--- src/rtl/csr_trap_file.sv ---
// csr_trap_file: machine-mode CSR register file with trap-entry / MRET sequencing and EX-stage writes.
// Optional feature macro CSR_COUNTERS_EN adds mcycle, minstret and mhpmcounter3+ (32-bit half access).
module csr_trap_file #(
  parameter int unsigned NUM_HPM   = 2,
  parameter int unsigned CNT_W     = 64,
  parameter logic [31:0] MTVEC_RST = 32'h0000_0000
) (
  input  logic                                     clk,
  input  logic                                     rst,
  input  logic [11:0]                              csr_ra_id,
  output logic [31:0]                              csr_rd,
  output logic                                     csr_illegal,
  input  logic                                     csr_we_ex,
  input  logic [1:0]                               csr_op_ex,
  input  logic [11:0]                              csr_wa_ex,
  input  logic [31:0]                              csr_wd_ex,
  input  logic                                     instret_ex,
  input  logic [((NUM_HPM > 0) ? NUM_HPM : 1)-1:0] hpm_evt,
  input  logic                                     trap_valid,
  input  logic [31:0]                              trap_cause,
  input  logic [31:0]                              trap_pc,
  input  logic                                     mret_valid,
  output logic [31:0]                              mtvec_o,
  output logic [31:0]                              mepc_o,
  output logic [31:0]                              mstatus_o,
  output logic                                     irq_enable
);

  localparam logic [11:0] A_MSTATUS  = 12'h300;
  localparam logic [11:0] A_MIE      = 12'h304;
  localparam logic [11:0] A_MTVEC    = 12'h305;
  localparam logic [11:0] A_MSCRATCH = 12'h340;
  localparam logic [11:0] A_MEPC     = 12'h341;
  localparam logic [11:0] A_MCAUSE   = 12'h342;
  localparam logic [11:0] A_MHARTID  = 12'hF14;

  localparam logic [31:0] MIE_MASK   = 32'h0000_0888;
  localparam logic [31:0] MST_WMASK  = 32'h0000_0088;
  localparam logic [31:0] MST_FIXED  = 32'h0000_1800;

  logic        mie_bit_q, mie_bit_d;
  logic        mpie_bit_q, mpie_bit_d;
  logic [31:0] mie_q, mie_d;
  logic [31:0] mtvec_q, mtvec_d;
  logic [31:0] mscratch_q, mscratch_d;
  logic [31:0] mepc_q, mepc_d;
  logic [31:0] mcause_q, mcause_d;

  logic [31:0] mstatus_rd;
  logic [31:0] wr_old, wr_new, wr_val;
  logic        wr_req, wr_en, bypass;

  // Only MIE/MPIE are stored; MPP is hardwired to machine mode.
  assign mstatus_rd = {19'b0, 2'b11, 3'b0, mpie_bit_q, 3'b0, mie_bit_q, 3'b0};

`ifdef CSR_COUNTERS_EN
  localparam int unsigned NCNT    = NUM_HPM + 2;
  localparam logic [31:0] HI_MASK = 32'((64'd1 << (CNT_W - 32)) - 64'd1);

  // Index 0 = mcycle, 1 = minstret, 2+i = mhpmcounter(3+i).
  logic [CNT_W-1:0] cnt_q [NCNT];
  logic [CNT_W-1:0] cnt_d [NCNT];
  logic [NCNT-1:0]  cnt_inc;
  logic             unused_evt;

  assign unused_evt = ^hpm_evt;

  function automatic logic [11:0] cnt_addr(input int unsigned k, input logic hi);
    logic [11:0] a;
    a = (k == 0) ? 12'hB00 : (12'hB01 + 12'(k));
    return hi ? (a | 12'h080) : a;
  endfunction

  function automatic logic [31:0] cnt_half(input logic [CNT_W-1:0] c, input logic hi);
    logic [63:0] ext;
    ext = 64'(c);
    return hi ? ext[63:32] : ext[31:0];
  endfunction
`else
  logic unused_evt;

  assign unused_evt = ^{instret_ex, hpm_evt};
`endif

  function automatic logic csr_impl(input logic [11:0] a);
    logic hit;
    case (a)
      A_MSTATUS, A_MIE, A_MTVEC, A_MSCRATCH,
      A_MEPC, A_MCAUSE, A_MHARTID: hit = 1'b1;
      default:                     hit = 1'b0;
    endcase
`ifdef CSR_COUNTERS_EN
    for (int unsigned k = 0; k < NCNT; k++) begin
      if ((a == cnt_addr(k, 1'b0)) || (a == cnt_addr(k, 1'b1))) hit = 1'b1;
    end
`endif
    return hit;
  endfunction

  function automatic logic [31:0] csr_value(input logic [11:0] a);
    logic [31:0] v;
    case (a)
      A_MSTATUS:  v = mstatus_rd;
      A_MIE:      v = mie_q;
      A_MTVEC:    v = mtvec_q;
      A_MSCRATCH: v = mscratch_q;
      A_MEPC:     v = mepc_q;
      A_MCAUSE:   v = mcause_q;
      default:    v = '0;
    endcase
`ifdef CSR_COUNTERS_EN
    for (int unsigned k = 0; k < NCNT; k++) begin
      if (a == cnt_addr(k, 1'b0))      v = cnt_half(cnt_q[k], 1'b0);
      else if (a == cnt_addr(k, 1'b1)) v = cnt_half(cnt_q[k], 1'b1);
    end
`endif
    return v;
  endfunction

  // Value as it will actually be stored (and read back) at address a.
  function automatic logic [31:0] csr_masked(input logic [11:0] a, input logic [31:0] v);
    logic [31:0] m;
    case (a)
      A_MSTATUS:             m = (v & MST_WMASK) | MST_FIXED;
      A_MIE:                 m = v & MIE_MASK;
      A_MTVEC, A_MEPC:       m = v & ~32'd3;
      A_MSCRATCH, A_MCAUSE:  m = v;
      default:               m = '0;
    endcase
`ifdef CSR_COUNTERS_EN
    for (int unsigned k = 0; k < NCNT; k++) begin
      if (a == cnt_addr(k, 1'b0))      m = v;
      else if (a == cnt_addr(k, 1'b1)) m = v & HI_MASK;
    end
`endif
    return m;
  endfunction

  assign wr_req = csr_we_ex && (csr_op_ex != 2'b00);
  assign wr_en  = wr_req && !trap_valid && !mret_valid;
  assign bypass = wr_en && (csr_wa_ex == csr_ra_id);

  always_comb begin
    wr_old = csr_value(csr_wa_ex);
    case (csr_op_ex)
      2'b01:   wr_new = csr_wd_ex;
      2'b10:   wr_new = wr_old | csr_wd_ex;
      2'b11:   wr_new = wr_old & ~csr_wd_ex;
      default: wr_new = wr_old;
    endcase
    wr_val = csr_masked(csr_wa_ex, wr_new);
  end

  always_comb begin
    csr_rd      = bypass ? wr_val : csr_value(csr_ra_id);
    csr_illegal = !csr_impl(csr_ra_id);
  end

  always_comb begin
    mie_bit_d  = mie_bit_q;
    mpie_bit_d = mpie_bit_q;
    mie_d      = mie_q;
    mtvec_d    = mtvec_q;
    mscratch_d = mscratch_q;
    mepc_d     = mepc_q;
    mcause_d   = mcause_q;
    if (trap_valid) begin
      mepc_d     = trap_pc & ~32'd3;
      mcause_d   = trap_cause;
      mpie_bit_d = mie_bit_q;
      mie_bit_d  = 1'b0;
    end else if (mret_valid) begin
      mie_bit_d  = mpie_bit_q;
      mpie_bit_d = 1'b1;
    end else if (wr_en) begin
      case (csr_wa_ex)
        A_MSTATUS: begin
          mie_bit_d  = wr_val[3];
          mpie_bit_d = wr_val[7];
        end
        A_MIE:      mie_d      = wr_val;
        A_MTVEC:    mtvec_d    = wr_val;
        A_MSCRATCH: mscratch_d = wr_val;
        A_MEPC:     mepc_d     = wr_val;
        A_MCAUSE:   mcause_d   = wr_val;
        default: ;
      endcase
    end
  end

  always_ff @(posedge clk) begin
    if (rst) begin
      mie_bit_q  <= 1'b0;
      mpie_bit_q <= 1'b0;
      mie_q      <= '0;
      mtvec_q    <= MTVEC_RST & ~32'd3;
      mscratch_q <= '0;
      mepc_q     <= '0;
      mcause_q   <= '0;
    end else begin
      mie_bit_q  <= mie_bit_d;
      mpie_bit_q <= mpie_bit_d;
      mie_q      <= mie_d;
      mtvec_q    <= mtvec_d;
      mscratch_q <= mscratch_d;
      mepc_q     <= mepc_d;
      mcause_q   <= mcause_d;
    end
  end

`ifdef CSR_COUNTERS_EN
  // A committed write to either half takes precedence over that counter's increment.
  always_comb begin
    cnt_inc    = '0;
    cnt_inc[0] = 1'b1;
    cnt_inc[1] = instret_ex;
    for (int unsigned i = 0; i < NUM_HPM; i++) cnt_inc[i+2] = hpm_evt[i];
    for (int unsigned k = 0; k < NCNT; k++) begin
      cnt_d[k] = cnt_q[k] + CNT_W'(cnt_inc[k]);
      if (wr_en && (csr_wa_ex == cnt_addr(k, 1'b0)))
        cnt_d[k] = {cnt_q[k][CNT_W-1:32], wr_val};
      else if (wr_en && (csr_wa_ex == cnt_addr(k, 1'b1)))
        cnt_d[k] = {wr_val[CNT_W-33:0], cnt_q[k][31:0]};
    end
  end

  always_ff @(posedge clk) begin
    for (int unsigned k = 0; k < NCNT; k++) begin
      if (rst) cnt_q[k] <= '0;
      else     cnt_q[k] <= cnt_d[k];
    end
  end
`endif

  assign mtvec_o    = mtvec_q;
  assign mepc_o     = mepc_q;
  assign mstatus_o  = mstatus_rd;
  assign irq_enable = mie_bit_q;

endmodule

--- config.mk ---
export PLATFORM = ihp-sg13g2
export DESIGN_NAME = csr_trap_file
export DESIGN_NICKNAME = d
export VERILOG_FILES = /design/src/rtl/csr_trap_file.sv
export SDC_FILE = /design/constraint.sdc
export NUM_CORES = 1
export LEC_CHECK = 0
export BUFFER_PORTS_ARGS = -buffer_cell sg13g2_buf_2
export CAP_MARGIN = 25
export CORE_MARGIN = 24
export CORE_UTILIZATION = 40
export DETAILED_ROUTE_END_ITERATION = 10
export PLACE_DENSITY_LB_ADDON = 0.1
export SYNTH_ARGS = -nofsm -noshare
export SYNTH_HDL_FRONTEND = slang
export SYNTH_SLANG_ARGS = --single-unit
--- constraint.sdc ---
create_clock -name clk -period 1.6 [get_ports clk]
set_input_delay 0.24 -clock clk [delete_from_list [all_inputs] [get_ports clk]]
set_output_delay 0.24 -clock clk [all_outputs]
set_load 0.01 [all_outputs]
; Yosys cells after proc, flatten, opt, wreduce, memory -nomap -nowiden
; Index checks and enable logic that the tools add are counted.
[word_totals]
reg_bits = 162
[classes]
n_reduce_logical = 27
bitwise_logic = 5
n_eq_ne = 18
n_mux = 21
[op_table]
columns = operator, n
row1 = case mux 32 bit (6 select lines), 2
row2 = two-way mux 32 bit, 9
row3 = == test 12 x 10 -> 1 bit (second input constant), 12
row4 = case mux 32 bit (4 select lines), 1
row5 = case mux 32 bit (3 select lines), 1
row6 = bitwise AND 32 bit, 1
row7 = NOT 32 bit, 1
row8 = OR 32 bit, 1
row9 = == test 12 bit, 1
row10 = == test 12 bit (second input constant), 1
row11 = AND reduction 4 bit, 3
row12 = nonzero test 2 bit, 6
row13 = AND reduction 3 bit, 3
row14 = two-way mux 1 bit, 8
row15 = OR reduction 7 bit, 1
row16 = nonzero test 3 bit, 2
row17 = OR reduction 2 bit, 3
row18 = == test 2 bit (second input constant), 2
row19 = logical AND 1 bit, 4
row20 = AND reduction 2 bit, 2
row21 = logical NOT 1 bit, 3
row22 = == test 2 x 1 -> 1 bit (second input constant), 1
row23 = inequality test 2 bit (second input constant), 1
row24 = NOT 1 bit, 2

; Longest topological paths before layout
[depth]
ltp_word = 9
ltp_mapped = 11
mapped_depth_nobuf = 6

; Worst setup path after synthesis
; No wires, ideal clock.
[synth_path]
path_type = input to output
from = input csr_wa_ex[3]
to = output csr_rd[0]
arrival_ns = 1.285
slack_ns = 0.075
cell_stages = 9
n_path_buf = 3
cell_sequence = nor4_2 > nand4_1 > buf_4 > nor2_2 > buf_8 > buf_8 > a22oi_1 > a221oi_1 > mux2_1
[synth_between]
elab_chain_cells = 6
[synth_lines]
columns = element, line_no
row1 = start: declaration, 15  ; input logic [11:0] csr_wa_ex,
row2 = == test 12 x 10 -> 1 bit, "102, 123"
row3 = case mux 32 bit (6 select lines), 102  ; case (a)
row4 = bitwise AND 32 bit or OR 32 bit (tied branches), "148, 147"
row5 = case mux 32 bit (3 select lines), 145  ; case (csr_op_ex)
row6 = case mux 32 bit (4 select lines), 123  ; case (a)
row7 = two-way mux 32 bit *, 155  ; csr_rd = bypass ? wr_val : csr_value(csr_ra_id);
row8 = end: declaration, 11  ; output logic [31:0] csr_rd,
; Mark *: on every way between the ends. The rest lies on a longest branch, timed or not.

; Worst setup path in the final report
[layout_path]
from = input csr_wa_ex[7]
to = output csr_rd[22]
; Same word-level chain as after synthesis.

==> results.py <==
metrics = {
    "clocking": {
        "cts_inserted_buffers": 49,
        "cts_root_buf": "buf_8",
        "clk_pin_slew_ns": 0.03,
        "cts_buffer_depth": 3,
        "tritoncts": "built",
        "clk_latency_ns": 0.38,
        "h-tree-depth": 5,
        "cts_hold_buf": 0,
        "cts.sinks": 162,
    },
    "placement": {
        "dp.cells": 2044,
        "io_buffers": 224,
        "place_hpwl_um": 56130,
        "place_congestion": 0.5617,
        "dp_slack_ns": -0.2785,
    },
    "finish": {
        "nFillCells": 2999,
        "multi_input_area_mm2": 0.01114,
        "finalNonFillerCells": 2161,
        "nNetsFinal": 2291,
        "ff_latch_area_mm2": 0.007942,
        "final_cell_mix": "buf_2, buf_1, o21ai_1",
        "n_antenna_cell": 0,
        "synthToLayoutAreaGrowth_pct": 40.43,
        "layout-drive-gt1-share": 0.2295,
        "final_common_cell": "buf_2",
    },
    "floorplan": {
        "tap_cells": 0,
        "initial_core_util": 0.4063,
        "die_area_mm2": 0.07737,
        "row_count": 60,
        "die_y_um": 278.2,
        "pin_count": 260,
        "core-area_mm2": 0.05215,
        "die-width_um": 278.2,
    },
    "sta": {
        "rsz0062_at_grt": "true",
        "tightestPinTransition_ns": 0.2758,
        "drv_slew": 0,
        "max_freq_mhz": 532.2,
        "drv_fanout": 1,
        "period_minus_slack_ns": 1.879,
        "relSlewSlack": 0.8900,
        "fin_skew_ns": 0.006820,
        "setup_ws_ns": -0.2790,
        "setup_viol_count_final": 32,
        "post-route-period-util": 1.174,
        "final.setup.tns_ns": -5.897,
        "hold_viol": 0,
    },
    "critical_path": {
        "crit_top_cell": "buf_8",
        "slowest_stage": "nand4_1",
        "r2r_start": "mepc_o[22]",
        "crit_path_max_incr_delay_ns": 0.20,
        "endpoint_kind": "output port",
        "regToRegSetupSlack_ns": 0.27,
        "ff2ff_path_depth": 10,
        "r2r_end": "mtvec_o[22]",
        "crit_fanout": 8,
        "cp_top_family": "simple AND/OR/NAND/NOR gates",
        "crit_buf_inv": 6,
        "crit_required_ns": 1.36,
        "critical_path_class": "input pin to output port",
        "crit_path_start_kind": "input pin",
        "cp.arrival_ns": 1.64,
        "path_cells": "buf_16, nor4_2, nand4_1, buf_4, nor2_2, buf_8, buf_8, a221oi_1, buf_1, or4_1, o21ai_1, buf_2",
    },
    "drt": {
        "route.metal3.wl_um": 33110,
        "drc": 0,
        "final_antenna_net_count": 0,
        "wire_per_inst_um": 32.64,
        "top_layer_used": "Metal5",
        "routed_wl_um": 70540,
        "dr.pass1.iters": 5,
        "vias": 13150,
        "metal4_length_um": 3778,
        "wl_metal2_um": 33570,
        "drt_iter0_markers": 795,
        "via_per_inst": 6.085,
    },
    "global_route": {
        "antenna_found_initial": 0,
        "grt_pass1_wl_um": 102400,
        "track_usage": 0.1172,
        "first_global_vias": 13322,
        "grt-ovfl-total": 0,
        "grt_max_degree": 17,
    },
    "status": {
        "status": "finished with violations",
        "violations": "max-fanout violations, negative setup slack",
    },
    "power_and_ir_drop": {
        "power_density_mw_per_mm2": 379.2,
        "power_mw": 11.28,
        "ir_worst_vdd_v": 0.01074,
        "p_leak_nw": 1603,
    },
    "logic_synthesis": {
        "ys_seq_area_frac": 0.3746,
        "syn_avg_cell_area_um2": 14.41,
        "yosys_register_bits": 162,
        "synth_ff_type": "dfrbpq_1",
        "ys_types": 38,
        "netlist_area_mm2": 0.02119,
        "yosysWarnings": 1,
        "syn_inst": 1470,
    },
    "hold_path": {
        "hold_class": "input pin to flop",
        "hold_depth": 3,
        "holdCritStartpoint": "trap_pc[30]",
        "min_to": "mepc_o[30]",
    },
    "job": {
        "cap_violations": 0,
    },
}
where the power goes:
| part | switching (mW) | total (mW) | internal, mW |
|---|---|---|---|
| Clock | 1.47 | 4.44 | 2.97 |
| Combinational | 0.629 | 1.21 | 0.579 |
| Sequential | 0.0591 | 5.64 | 5.58 |
| Total | 2.15 | 11.3 | 9.13 |
tightest hold or removal path: cells and delay by family:
kind                   cells  cell delay, ns
AOI/OAI and AO/OA          2            0.13
buffers and inverters      1            0.06
how the worst max path moves through the flow:
stage,startpoint,slack (ns),endpoint,cells after the start
2_1_floorplan,csr_wa_ex[3],0.08,csr_rd[0],9
5_1_grt,csr_wa_ex[7],-0.33,csr_rd[10],11
3_5_place_dp,csr_wa_ex[2],-0.28,csr_rd[19],9
4_1_cts,csr_wa_ex[7],-0.16,csr_rd[19],11
3_3_place_gp,csr_wa_ex[2],-0.27,csr_rd[19],9
6_report,csr_wa_ex[7],-0.28,csr_rd[22],12
kinds of logic after synthesis:
logic type / share of synthesized area
AO/OA/AOI/OAI: 0.1891
XOR/XNOR: 0.02741
buffers and inverters: 0.1034
flip-flops: 0.3746
multiplexers: 0.03340
other: 0.0006851
AND/OR/NAND/NOR: 0.2715
cell usage after synthesis (all sizes together) (24+ instances only):
library cell    n  area [um^2]
mux2           39        707.6
buf           208         1994
or2            58        526.2
nand3b         35        444.5
nand4          38        413.7
a22oi          74        802.8
nor2b          48        442.7
or4            27        391.9
and2          126         1143
a21oi          24        217.7
dfrbpq        162         7936
nand2          80        580.6
xnor2          28        406.4
nor3           35        339.3
nor2           26        192.3
nand3          98        889.1
inv            36        196.0
o21ai         203         1842
a221oi         63        914.5
final cells by class:
type / count / share of cell area
Clock inverter: 2 / 0.0003659
Timing Repair Buffer: 658 / 0.2543
Sequential cell: 162 / 0.2669
Multi-Input combinational cell: 1062 / 0.3745
Clock buffer: 49 / 0.05055
Inverter: 36 / 0.006586
Tie cell: 192 / 0.04683
stage by stage:
step / utilization / hold WS, ns / cell area (um^2)
global route: 0.5706 / 0.07445 / 29750
finish: 0.5706 / 0.09523 / 29750
detailed placement: 0.5195 / 0.2781 / 27090
CTS: 0.5696 / 0.06903 / 29700
global placement: 0.5195 / 0.2760 / 27090
floorplan: - / 0.2652 / 22570
metal layers:
metal | up-vias | global-route usage
Metal2 | 6073 | 0.2715
Metal3 | 549 | 0.1992
Metal1 | 6518 | -
Metal5 | - | 0
Metal4 | 10 | 0.005176
registers in the layout, indices dropped and copies added (netlist names):
| register | flops |
|---|---|
| mpie_bit_q | 1 |
| irq_enable | 1 |
| mscratch_q | 32 |
| mie_q | 32 |
| mcause_q | 32 |
| mepc_o | 32 |
| mtvec_o | 32 |
timing repair:
item,4_1_cts,5_1_grt
setup endpoints to repair,32,47
pin swaps,89,31
setup buffers,78,19
resized for setup,62,18
Note: power is estimated with default switching activity, not from simulation.
